This design was run with a modified .lib file in place of the original IHP SG13G2 PDK's. Gate delays, capacitances and power were changed (see the excerpt below), so these are not the results of the original IHP SG13G2. The PDK's .lef, .gds and wire RC files are unchanged.

--- src/rtl/reg_bus_ctrl.sv ---
// Register-bus move sequencer: arbitrates move requests, enables one source onto the
// shared bus, then pulses the destination write enable. Define REG_BUS_RR_EN for round-robin arbitration.
module reg_bus_ctrl #(
  parameter int unsigned NUM_REGS = 8,
  parameter int unsigned NUM_REQ  = 4,
  parameter int unsigned IDX_W    = 3
) (
  input  logic                     clk,
  input  logic                     reset,
  input  logic [NUM_REQ-1:0]       req,
  input  logic [NUM_REQ*IDX_W-1:0] src_idx,
  input  logic [NUM_REQ*IDX_W-1:0] dst_idx,
  output logic [NUM_REGS-1:0]      rd_hiz,
  output logic [NUM_REGS-1:0]      wr_en,
  output logic [NUM_REQ-1:0]       ack,
  output logic                     err,
  output logic                     busy
);

  localparam int unsigned REQ_W = (NUM_REQ > 1) ? $clog2(NUM_REQ) : 1;

  typedef enum logic [1:0] {IDLE, DRIVE, WRITE, DONE} state_e;

  state_e              state_q, state_d;
  logic [REQ_W-1:0]    win_q, win_d;
  logic [IDX_W-1:0]    src_q, src_d;
  logic [IDX_W-1:0]    dst_q, dst_d;
  logic                bad_q, bad_d;
  logic [NUM_REGS-1:0] rd_hiz_q, rd_hiz_d;
  logic [NUM_REGS-1:0] wr_en_q, wr_en_d;
  logic [NUM_REQ-1:0]  ack_q, ack_d;
  logic                err_q, err_d;
  logic                busy_q, busy_d;

  logic [REQ_W-1:0]    pick_c;
  logic [IDX_W-1:0]    src_sel_c;
  logic [IDX_W-1:0]    dst_sel_c;

`ifdef REG_BUS_RR_EN
  logic [REQ_W-1:0] last_q, last_d;
  logic [REQ_W-1:0] cand_c;
  logic             found_c;

  // Round-robin: first set request at or after last+1, wrapping.
  always_comb begin
    pick_c  = '0;
    cand_c  = '0;
    found_c = 1'b0;
    for (int unsigned k = 1; k <= NUM_REQ; k++) begin
      cand_c = REQ_W'((32'(last_q) + k) % NUM_REQ);
      if (!found_c && req[cand_c]) begin
        pick_c  = cand_c;
        found_c = 1'b1;
      end
    end
  end
`else
  // Fixed priority: lowest requester index wins.
  always_comb begin
    pick_c = '0;
    for (int i = int'(NUM_REQ) - 1; i >= 0; i--) begin
      if (req[i]) pick_c = REQ_W'(i);
    end
  end
`endif

  always_comb begin
    src_sel_c = '0;
    dst_sel_c = '0;
    for (int unsigned i = 0; i < NUM_REQ; i++) begin
      if (32'(pick_c) == i) begin
        src_sel_c = src_idx[i*IDX_W +: IDX_W];
        dst_sel_c = dst_idx[i*IDX_W +: IDX_W];
      end
    end
  end

  // Next state, then outputs decoded from the next state and latched indices.
  always_comb begin
    state_d = state_q;
    win_d   = win_q;
    src_d   = src_q;
    dst_d   = dst_q;
    bad_d   = bad_q;
`ifdef REG_BUS_RR_EN
    last_d  = last_q;
`endif
    case (state_q)
      IDLE: begin
        if (|req) begin
          win_d = pick_c;
          src_d = src_sel_c;
          dst_d = dst_sel_c;
          bad_d = (32'(src_sel_c) >= NUM_REGS) || (32'(dst_sel_c) >= NUM_REGS);
          // Out-of-range and self-moves complete without touching the bus.
          if (bad_d || (src_sel_c == dst_sel_c)) state_d = DONE;
          else                                   state_d = DRIVE;
        end
      end
      DRIVE: state_d = WRITE;
      WRITE: state_d = DONE;
      DONE: begin
        state_d = IDLE;
`ifdef REG_BUS_RR_EN
        last_d  = win_q;
`endif
      end
      default: state_d = IDLE;
    endcase

    rd_hiz_d = '1;
    wr_en_d  = '0;
    ack_d    = '0;
    err_d    = (state_d == DONE) && bad_d;
    busy_d   = (state_d != IDLE);
    for (int unsigned i = 0; i < NUM_REGS; i++) begin
      if (((state_d == DRIVE) || (state_d == WRITE)) && (32'(src_d) == i)) rd_hiz_d[i] = 1'b0;
      if ((state_d == WRITE) && (32'(dst_d) == i))                         wr_en_d[i]  = 1'b1;
    end
    for (int unsigned i = 0; i < NUM_REQ; i++) begin
      if ((state_d == DONE) && (32'(win_d) == i)) ack_d[i] = 1'b1;
    end
  end

  always_ff @(posedge clk or negedge reset) begin
    if (!reset) begin
      state_q  <= IDLE;
      win_q    <= '0;
      src_q    <= '0;
      dst_q    <= '0;
      bad_q    <= 1'b0;
      rd_hiz_q <= '1;
      wr_en_q  <= '0;
      ack_q    <= '0;
      err_q    <= 1'b0;
      busy_q   <= 1'b0;
    end else begin
      state_q  <= state_d;
      win_q    <= win_d;
      src_q    <= src_d;
      dst_q    <= dst_d;
      bad_q    <= bad_d;
      rd_hiz_q <= rd_hiz_d;
      wr_en_q  <= wr_en_d;
      ack_q    <= ack_d;
      err_q    <= err_d;
      busy_q   <= busy_d;
    end
  end

`ifdef REG_BUS_RR_EN
  always_ff @(posedge clk or negedge reset) begin
    if (!reset) last_q <= REQ_W'(NUM_REQ - 1);
    else        last_q <= last_d;
  end
`endif

  assign rd_hiz = rd_hiz_q;
  assign wr_en  = wr_en_q;
  assign ack    = ack_q;
  assign err    = err_q;
  assign busy   = busy_q;

endmodule

--- config.mk ---
export PLATFORM = ihp-sg13g2
export DESIGN_NAME = reg_bus_ctrl
export DESIGN_NICKNAME = d
export VERILOG_FILES = /design/src/rtl/reg_bus_ctrl.sv
export SDC_FILE = /design/constraint.sdc
export NUM_CORES = 1
export LEC_CHECK = 0
export BUFFER_PORTS_ARGS = -buffer_cell sg13g2_buf_2
export CAP_MARGIN = 20
export CORE_UTILIZATION = 45
export DETAILED_ROUTE_END_ITERATION = 6
export LIB_FILES = /design/modified/sg13g2_stdcell_typ_1p20V_25C.lib
export PLACE_DENSITY = 0.72
export SYNTH_ARGS = -nofsm -noshare
export SYNTH_HDL_FRONTEND = slang
export SYNTH_SLANG_ARGS = --single-unit
--- constraint.sdc ---
create_clock -name clk -period 1.38 [get_ports clk]
set_input_delay 0.138 -clock clk [delete_from_list [all_inputs] [get_ports clk]]
set_output_delay 0.138 -clock clk [all_outputs]
set_load 0.005 [all_outputs]
--- ihp-sg13g2_excerpts/config.mk ---
# Some lines of ihp-sg13g2/config.mk
# A value set with ?= is a default, which the design's own settings replace.
export DONT_USE_CELLS += \
sg13g2_lgcp_1 \
sg13g2_sighold \
sg13g2_slgcp_1 \
sg13g2_dfrbp_2
export MIN_ROUTING_LAYER    ?= Metal2
export MAX_ROUTING_LAYER    ?= Metal5
--- ihp-sg13g2_excerpts/tech.lef ---
# Some lines of ihp-sg13g2/lef/sg13g2_tech.lef
LAYER Metal1
  TYPE ROUTING ;
  DIRECTION HORIZONTAL ;
  PITCH 0.42 ;
  WIDTH 0.16 ;
END Metal1
LAYER Metal2
  TYPE ROUTING ;
  DIRECTION VERTICAL ;
  PITCH 0.48 ;
  WIDTH 0.20 ;
END Metal2
LAYER Metal3
  TYPE ROUTING ;
  DIRECTION HORIZONTAL ;
  PITCH 0.42 ;
  WIDTH 0.20 ;
END Metal3
LAYER Metal4
  TYPE ROUTING ;
  DIRECTION VERTICAL ;
  PITCH 0.48 ;
  WIDTH 0.20 ;
END Metal4
LAYER Metal5
  TYPE ROUTING ;
  DIRECTION HORIZONTAL ;
  PITCH 0.42 ;
  WIDTH 0.20 ;
END Metal5
# Some lines of ihp-sg13g2/lef/sg13g2_stdcell.lef
SITE CoreSite
  CLASS CORE ;
  SIZE 0.48 BY 3.78 ;
END CoreSite
--- ihp-sg13g2_excerpts/setRC.tcl ---
# Some lines of ihp-sg13g2/setRC.tcl
# Resistance in kohm and capacitance in pF, per um of wire. Final timing uses extracted values instead.
set_layer_rc -layer Metal2 -resistance 2.53519E-03 -capacitance 1.69121E-04
set_layer_rc -layer Metal3 -resistance 1.54329E-03 -capacitance 1.82832E-04
set_layer_rc -layer Metal4 -resistance 6.31424E-04 -capacitance 1.66454E-04
set_layer_rc -layer Metal5 -resistance 6.84051E-04 -capacitance 8.57431E-05
set_wire_rc -signal -resistance 2.07259E-03 -capacitance 1.73072E-04
set_wire_rc -clock -resistance 2.48603E-03 -capacitance 1.44812E-04
--- ihp-sg13g2_excerpts/modified/cells.lib ---
/* modified .lib: these are not the original PDK's values */
/* Excerpt of the modified library that the flow read. It holds, for a selection of cell families,
   the type with the most instances after synthesis. Some cells of the worst setup path after layout
   are included. Some of that path's arcs have their delay table, with only the index points near
   the path's slews and loads. Of an arc's conditions, only those that set its delay on the path are
   kept. Further tables are examples, with their first few index points only. Everything else is
   left out. */
/* /design/modified/sg13g2_stdcell_typ_1p20V_25C.lib (modified) */
library (sg13g2_stdcell_typ_1p20V_25C) {
  delay_model : table_lookup;
  capacitive_load_unit (1,pf);
  leakage_power_unit : "1pW";
  time_unit : "1ns";
  voltage_unit : "1V";
  nom_voltage : 1.2;
  power_lut_template (POWER_7x7ds1) {
    variable_1 : input_transition_time;
    variable_2 : total_output_net_capacitance;
  }
  lu_table_template (TIMING_DELAY_7x7ds1) {
    variable_1 : input_net_transition;
    variable_2 : total_output_net_capacitance;
  }
  power_lut_template (passive_POWER_7x1ds1) {
    variable_1 : input_transition_time;
  }
  cell (sg13g2_a21o_1) {
    area : 12.7008;
    pin (X) {
      direction : "output";
      function : "((A1*A2)+B1)";
      max_capacitance : 0.3;
      timing () {
        related_pin : "B1";
        timing_sense : positive_unate;
        timing_type : combinational;
        when : "(A1 * !A2)";
        cell_fall (TIMING_DELAY_7x7ds1) {
          index_1 ("0.0186, 0.0966, 0.174");
          index_2 ("0.001, 0.0234, 0.039");
          values ( \
            "0.0649009, 0.111422, 0.137305", \
            "0.088236, 0.135025, 0.161137", \
            "0.105234, 0.153117, 0.179367" \
          );
        }
      }
    }
    pin (A1) {
      direction : "input";
      capacitance : 0.00239147;
    }
    pin (A2) {
      direction : "input";
      capacitance : 0.00247046;
    }
    pin (B1) {
      direction : "input";
      capacitance : 0.00231583;
    }
  }
  cell (sg13g2_a21oi_1) {
    area : 9.072;
    cell_leakage_power : 90.4368;
    pin (Y) {
      direction : "output";
      function : "!((A1*A2)+B1)";
      max_capacitance : 0.3;
      internal_power () {
        related_pin : "B1";
        rise_power (POWER_7x7ds1) {
          index_1 ("0.0186, 0.0966");
          index_2 ("0.001, 0.0234");
          values ( \
            "0.00317488, 0.00380834", \
            "0.00309073, 0.00345601" \
          );
        }
      }
    }
    pin (A1) {
      direction : "input";
      capacitance : 0.00265225;
    }
    pin (A2) {
      direction : "input";
      capacitance : 0.00268355;
    }
    pin (B1) {
      direction : "input";
      capacitance : 0.0025329;
    }
  }
  cell (sg13g2_buf_1) {
    area : 7.2576;
    cell_leakage_power : 145.618;
    pin (X) {
      direction : "output";
      function : "A";
      max_capacitance : 0.3;
      timing () {
        related_pin : "A";
        timing_sense : positive_unate;
        timing_type : combinational;
        cell_rise (TIMING_DELAY_7x7ds1) {
          index_1 ("0.0186, 0.0966, 0.174");
          index_2 ("0.001, 0.0234");
          values ( \
            "0.0298205, 0.069189", \
            "0.0497846, 0.0895368", \
            "0.0622728, 0.102467" \
          );
        }
      }
    }
    pin (A) {
      direction : "input";
      capacitance : 0.00158437;
    }
  }
  cell (sg13g2_dfrbpq_1) {
    area : 48.9888;
    cell_leakage_power : 444.149;
    pin (Q) {
      direction : "output";
      function : "IQ";
      max_capacitance : 0.3;
      timing () {
        related_pin : "CLK";
        timing_sense : non_unate;
        timing_type : rising_edge;
        cell_fall (TIMING_DELAY_7x7ds1) {
          index_1 ("0.0186, 0.0966, 0.174");
          index_2 ("0.001, 0.0234");
          values ( \
            "0.118799, 0.161021", \
            "0.147758, 0.190077", \
            "0.167226, 0.209522" \
          );
        }
      }
    }
    pin (CLK) {
      direction : "input";
      capacitance : 0.00207726;
      internal_power () {
        rise_power (passive_POWER_7x1ds1) {
          index_1 ("0.0186, 0.0966, 0.174");
          values ( \
            "0.0160179, 0.0154577, 0.015496" \
          );
        }
      }
    }
    pin (D) {
      direction : "input";
      capacitance : 0.00106471;
    }
    pin (RESET_B) {
      direction : "input";
      capacitance : 0.00381499;
    }
    ff (IQ,IQN) {
      clear : "RESET_B'";
      clocked_on : "CLK";
      next_state : "D";
    }
  }
  cell (sg13g2_inv_1) {
    area : 5.4432;
    cell_leakage_power : 87.5744;
    pin (Y) {
      direction : "output";
      function : "!(A)";
      max_capacitance : 0.3;
      timing () {
        related_pin : "A";
        timing_sense : negative_unate;
        timing_type : combinational;
        cell_rise (TIMING_DELAY_7x7ds1) {
          index_1 ("0.0186, 0.0966");
          index_2 ("0.001, 0.0234");
          values ( \
            "0.0172743, 0.0713134", \
            "0.0334601, 0.106998" \
          );
        }
      }
      internal_power () {
        related_pin : "A";
        rise_power (POWER_7x7ds1) {
          index_1 ("0.0186, 0.0966, 0.174");
          index_2 ("0.001, 0.0234, 0.039");
          values ( \
            "0.00183723, 0.00236256, 0.00235534", \
            "0.00183668, 0.00207013, 0.00216289", \
            "0.00205869, 0.00200273, 0.00205877" \
          );
        }
      }
    }
    pin (A) {
      direction : "input";
      capacitance : 0.00286745;
    }
  }
  cell (sg13g2_mux2_1) {
    area : 18.144;
    cell_leakage_power : 406.459;
    pin (X) {
      direction : "output";
      function : "(!S*A0)+(S*A1)";
      max_capacitance : 0.3;
      timing () {
        related_pin : "A0";
        timing_sense : positive_unate;
        timing_type : combinational;
        cell_rise (TIMING_DELAY_7x7ds1) {
          index_1 ("0.0186, 0.0966, 0.174");
          index_2 ("0.001, 0.0234");
          values ( \
            "0.0536561, 0.101618", \
            "0.0777754, 0.125964", \
            "0.0941884, 0.142983" \
          );
        }
      }
    }
    pin (A0) {
      direction : "input";
      capacitance : 0.00297519;
    }
    pin (A1) {
      direction : "input";
      capacitance : 0.00308653;
    }
    pin (S) {
      direction : "input";
      capacitance : 0.00540383;
    }
  }
  cell (sg13g2_nand2b_1) {
    area : 9.072;
    cell_leakage_power : 96.4635;
    pin (Y) {
      direction : "output";
      function : "!(!A_N*B)";
      max_capacitance : 0.3;
      timing () {
        related_pin : "A_N";
        timing_sense : positive_unate;
        timing_type : combinational;
        cell_rise (TIMING_DELAY_7x7ds1) {
          index_1 ("0.0186, 0.0966, 0.174");
          index_2 ("0.001, 0.0234");
          values ( \
            "0.0328166, 0.0740647", \
            "0.0538279, 0.0954356", \
            "0.0670793, 0.109067" \
          );
        }
      }
    }
    pin (A_N) {
      direction : "input";
      capacitance : 0.0015471;
    }
    pin (B) {
      direction : "input";
      capacitance : 0.00208751;
    }
  }
  cell (sg13g2_nor2_1) {
    area : 7.2576;
    cell_leakage_power : 137.653;
    pin (Y) {
      direction : "output";
      function : "!(A+B)";
      max_capacitance : 0.3;
    }
    pin (A) {
      direction : "input";
      capacitance : 0.00279743;
    }
    pin (B) {
      direction : "input";
      capacitance : 0.00268554;
    }
  }
  cell (sg13g2_nor2b_1) {
    area : 9.072;
    pin (Y) {
      direction : "output";
      function : "!(A+!B_N)";
      max_capacitance : 0.3;
      timing () {
        related_pin : "B_N";
        timing_sense : positive_unate;
        timing_type : combinational;
        cell_rise (TIMING_DELAY_7x7ds1) {
          index_1 ("0.0966, 0.174, 0.3294");
          index_2 ("0.0234, 0.039");
          values ( \
            "0.16115, 0.222398", \
            "0.175934, 0.23716", \
            "0.197331, 0.2587" \
          );
        }
      }
    }
    pin (A) {
      direction : "input";
      capacitance : 0.0026896;
    }
    pin (B_N) {
      direction : "input";
      capacitance : 0.00208466;
    }
  }
  cell (sg13g2_nor3_1) {
    area : 9.072;
    pin (Y) {
      direction : "output";
      function : "!(A+B+C)";
      max_capacitance : 0.3;
      timing () {
        related_pin : "C";
        timing_sense : negative_unate;
        timing_type : combinational;
        cell_rise (TIMING_DELAY_7x7ds1) {
          index_1 ("0.0186, 0.0966, 0.174");
          index_2 ("0.001, 0.0234, 0.039");
          values ( \
            "0.0373796, 0.174014, 0.266912", \
            "0.054351, 0.194018, 0.28728", \
            "0.0655504, 0.21464, 0.307689" \
          );
        }
      }
    }
    pin (A) {
      direction : "input";
      capacitance : 0.0027701;
    }
    pin (B) {
      direction : "input";
      capacitance : 0.00278048;
    }
    pin (C) {
      direction : "input";
      capacitance : 0.00266686;
    }
  }
  cell (sg13g2_o21ai_1) {
    area : 9.072;
    cell_leakage_power : 116.509;
    pin (Y) {
      direction : "output";
      function : "!((A1+A2)*B1)";
      max_capacitance : 0.3;
      timing () {
        related_pin : "A1";
        timing_sense : negative_unate;
        timing_type : combinational;
        cell_rise (TIMING_DELAY_7x7ds1) {
          index_1 ("0.0186, 0.0966, 0.174");
          index_2 ("0.001, 0.0234, 0.039");
          values ( \
            "0.0387681, 0.129704, 0.191971", \
            "0.055302, 0.148499, 0.21093", \
            "0.0660527, 0.164584, 0.227243" \
          );
        }
      }
    }
    pin (A1) {
      direction : "input";
      capacitance : 0.00360756;
    }
    pin (A2) {
      direction : "input";
      capacitance : 0.00357444;
    }
    pin (B1) {
      direction : "input";
      capacitance : 0.0034343;
    }
  }
  cell (sg13g2_or2_1) {
    area : 9.072;
    cell_leakage_power : 102.257;
    pin (X) {
      direction : "output";
      function : "(A+B)";
      max_capacitance : 0.3;
      timing () {
        related_pin : "A";
        timing_sense : positive_unate;
        timing_type : combinational;
        cell_fall (TIMING_DELAY_7x7ds1) {
          index_1 ("0.0186, 0.0966");
          index_2 ("0.001, 0.0234, 0.039");
          values ( \
            "0.0899465, 0.152655, 0.187602", \
            "0.118425, 0.181931, 0.216909" \
          );
        }
      }
    }
    pin (A) {
      direction : "input";
      capacitance : 0.00204906;
    }
    pin (B) {
      direction : "input";
      capacitance : 0.00190661;
    }
  }
  cell (sg13g2_xor2_1) {
    area : 14.5152;
    cell_leakage_power : 214.388;
    pin (X) {
      direction : "output";
      function : "(A^B)";
      max_capacitance : 0.3;
      timing () {
        related_pin : "A";
        timing_sense : non_unate;
        timing_type : combinational;
        cell_rise (TIMING_DELAY_7x7ds1) {
          index_1 ("0.0186, 0.0966, 0.174");
          index_2 ("0.001, 0.0234, 0.039");
          values ( \
            "0.0546154, 0.17732, 0.261361", \
            "0.0812258, 0.208103, 0.292417", \
            "0.0975105, 0.234016, 0.319036" \
          );
        }
      }
    }
    pin (A) {
      direction : "input";
      capacitance : 0.00430895;
    }
    pin (B) {
      direction : "input";
      capacitance : 0.00385171;
    }
  }
}
(results with the modified .lib)
# Cells and area after synthesis, for the excerpt's cell types

Cells by type:

| library cell     | number | area (µm²) |
|---|---|---|
| dfrbpq_1         | 33     | 1,616.6 |
| inv_1            | 23     | 125.2 |
| a21oi_1          | 19     | 172.4 |
| nor2_1           | 15     | 108.9 |
| nand2b_1         | 10     | 90.7 |
| o21ai_1          | 8      | 72.6 |
| nor3_1           | 7      | 63.5 |
| buf_1            | 5      | 36.3 |
| a21o_1           | 4      | 50.8 |
| nor2b_1          | 4      | 36.3 |
| or2_1            | 4      | 36.3 |
| xor2_1           | 2      | 29.0 |
| mux2_1           | 1      | 18.1 |
| other types (11) | 36     | 415.5 |
| all cells        | 171    | 2,872.2 |

# Slew, load and delay along the final worst setup path

Extracted parasitics: loads include the wires, and delays are computed at the effective capacitance, not at the whole load.

Path kind: reg2reg
Clock arrival at the launching flip-flop: 0.1108 ns

Arcs:

| library cell | timing arc | transitions | input wire delay (ns) | input slew (ns) | fanout | load (pF) | arc delay (ns) |
|---|---|---|---|---|---|---|---|
| dfrbpq_1     | CLK->Q     | rise->fall  | 0.0000                | 0.0211          | 4      | 0.0110    | 0.1385 |
| nor2_1       | A->Y       | fall->rise  | 0.0001                | 0.0325          | 6      | 0.0221    | 0.1161 |
| nor2b_1      | B_N->Y     | rise->rise  | 0.0004                | 0.1331          | 6      | 0.0256    | 0.1766 |
| buf_1        | A->X       | rise->rise  | 0.0003                | 0.1513          | 6      | 0.0210    | 0.0944 |
| buf_1        | A->X       | rise->rise  | 0.0002                | 0.0566          | 5      | 0.0159    | 0.0658 |
| nor2_1       | B->Y       | rise->fall  | 0.0000                | 0.0438          | 1      | 0.0041    | 0.0253 |
| a21o_1       | B1->X      | fall->fall  | 0.0000                | 0.0167          | 5      | 0.0162    | 0.0958 |
| or2_1        | A->X       | fall->fall  | 0.0003                | 0.0478          | 2      | 0.0069    | 0.1172 |
| nor3_1       | C->Y       | fall->rise  | 0.0000                | 0.0371          | 1      | 0.0029    | 0.0532 |

Arrival time: 0.9951 ns
Data required time: 1.3960 ns
Setup slack: 0.4010 ns

(results with the modified .lib)
==> results.toml <==
[timing]
max_freq_mhz = 1020
clock_skew_ps = 3.57
setup_viol = 0
drv_fanout = 0
period_needed_ps = 979
drv_slew = 0
setup-tns-final_ps = 0
rsz0062_at_grt = "no"
fin_crit_sh = 0.709
hold_viol_final = 0
worstMarginPinSlew_ps = 197
holdWs_ps = 150
slew_headroom = 0.921

[critical_path]
crit_type = "flop to flop"
cp_max_fo = 6
critical_path.max_stage_delay_ps = 180
path_cells = "nor2_1 > nor2b_1 > buf_1 > buf_1 > nor2_1 > a21o_1 > or2_1 > nor3_1"
crit_arrival_ps = 1000
worstSetupEndpointType = "flop"
start_kind = "flop"
crit_required_ps = 1400
crit_slowest_cell = "nor2b_1"

[finish]
diodes = 0
final_nets = 267
n_fill_cell = 332
multi_input_area_um2 = 1050
final-seq-area_um2 = 1620
drive_gt1_frac = 0.281
synthToLayoutAreaGrowth_pct = 23.2
final_core_util = 0.591

[power_and_ir_drop]
ir_drop_mv = 4.76
sw_frac_of_total = 0.158
p_int_uw = 3450
leakagePower_uw = 0.221
pwr_density_cell_nw_per_um2 = 1160
power.switching_uw = 646
combPwrFrac = 0.209
total_power_uw = 4090
clkPwrFrac = 0.168
p_seq_frac = 0.623

[synth]
ys_seq_elements = 33
netlist.area_leader.share = 0.563
synth.distinct_cells = 24
synth.largest_area_cell = "dfrbpq_1"
synth_nets = 201
seq_area_frac_synth = 0.563
ys_warn_count = 1
synthTopCellsByArea = "dfrbpq_1 (56%), a21oi_1 (6.0%), inv_1 (4.4%)"
syn_area_per_cell_um2 = 16.8
syn_area_um2 = 2870
synth_cells = 171

[global_route]
grt_first_pass_wirelength_um = 8550
overflow = 0
track_usage = 0.0600
grt_max_degree = 9
grt_util_metal3 = 0.100
grt_pass1_vias = 1438
antenna_found_initial = 0
metal2_usage = 0.144
global_route.usage.metal4 = 0
grt.busiest_layer = "Metal2"

[drt]
antenna_left = 0
avgRoutedWirePerCell_um = 21.6
vias_per_cell = 5.67
finalWirelength_um = 5220
drc_errors = 0
first_pass_iters = 4
num_vias = 1372
drtIter0Drc = 97

[min_path]
hp-class = "input port to async pin"

[cts]
cts_resized = 0
cts_max_level = 3
postCtsSetupBuffers = 0
postCtsHoldBufs = 0
clockBufferDepth = 2
cts_tree = "done"
clk_pin_slew_worst_paths_ps = 20
cts_sinks = 33
clock_latency_ps = 110
numCtsBuffers = 9
root_buffer = "buf_4"

[placed_design]
hpwl_um = 4110
port_buffers = 51
routabilityCongestion = 0.562

[run]
maxCapViolations = 0

[floorplanning]
pin_count = 52
rows = 20
die_y_um = 115
taps = 0
fp.dieW_um = 115
core-area_um2 = 5990
die-area_um2 = 13200
start_util = 0.480

[run_status]
outcome = "complete, no violations"
layout by cell type (no fill, tap or decap), drive strengths merged:
master / synthesis / final
xor2: 2 / 2
xnor2: 1 / 1
nor3: 8 / 8
nand3: 2 / 2
nand2b: 10 / 10
a21o: 4 / 4
a21oi: 19 / 19
or4: 1 / 1
a22oi: 1 / 1
or2: 4 / 4
mux2: 1 / 1
buf: 8 / 79
nor2: 15 / 15
a221oi: 6 / 6
nand3b: 5 / 5
nor4: 9 / 9
nor2b: 4 / 4
dfrbpq: 33 / 33
nand2: 7 / 7
inv: 23 / 23
o21ai: 8 / 8
synthesized netlist by cell type, drive strengths merged:
library cell and number:
a21o 4, a21oi 19, a221oi 6, a22oi 1
buf 8, dfrbpq 33, inv 23, mux2 1
nand2 7, nand2b 10, nand3 2, nand3b 5
nor2 15, nor2b 4, nor3 8, nor4 9
o21ai 8, or2 4, or4 1, xnor2 1
xor2 2
per-layer routing:
metal	vias up	routed length, um
Metal5	-	0
Metal4	0	68
Metal3	15	2550
Metal2	618	2600
Metal1	739	-
through the flow:
| step | area (um2) | setup WS (ps) | instances |
|---|---|---|---|
| after floorplan | 2870 | 463 | 171 |
| after global placement | 3340 | 367 | 226 |
| after detailed placement | 3340 | 317 | 226 |
| after CTS | 3540 | 391 | 242 |
| after global routing | 3540 | 300 | 242 |
| final | 3540 | 401 | 242 |
path summary, 6_finish.rpt:
kind / cells past startpoint / slack, ps / startpoint / end
max: 8 / 400 / state_q[0]$_DFF_PN0_ / wr_en[3]$_DFF_PN0_
min: 1 / 150 / reset / dst_q[0]$_DFF_PN0_
max reg2reg: 8 / 400 / state_q[0]$_DFF_PN0_ / wr_en[3]$_DFF_PN0_
min reg2reg: 2 / 200 / bad_q$_DFF_PN0_ / bad_q$_DFF_PN0_
max in group asynchronous: 4 / 940 / reset / ack[3]$_DFF_PN0_
min in group clk: 2 / 200 / bad_q$_DFF_PN0_ / bad_q$_DFF_PN0_
state kept, by name, summed over array words and instances (netlist names):
| signal | flops |
|---|---|
| ack | 4 |
| bad_q | 1 |
| busy | 1 |
| dst_q | 3 |
| err | 1 |
| rd_hiz | 8 |
| src_q | 3 |
| state_q | 2 |
| win_q | 2 |
| wr_en | 8 |
kinds of logic after synthesis:
kind of cell / after synthesis / synth area share
AO/OA/AOI/OAI: 38 / 0.137
XOR/XNOR: 3 / 0.0152
buffers and inverters: 31 / 0.0708
multiplexers: 1 / 0.00632
flip-flops: 33 / 0.563
AND/OR/NAND/NOR: 65 / 0.208
final cells by class:
cell class,count,share of cell area
timing repair buffer,63,0.155
clock buffer,16,0.0549
multi-input combinational,107,0.297
inverter,23,0.0354
sequential,33,0.457
power by group through the flow:
stage               Combinational (uW)  Clock, uW  Sequential [uW]
floorplan                          540          0             2560
global placement                   856          0             2560
detailed placement                 863          0             2560
CTS                                866        701             2550
global route                       960        744             2570
finish                             855        687             2550
critical path: cells and delay by family (launching register included):
family	cells	cell delay, ps
simple gates	5	500
compound gates	1	100
flops	1	140
buf+inv	2	160
Note: power is estimated with default switching activity, not from simulation.
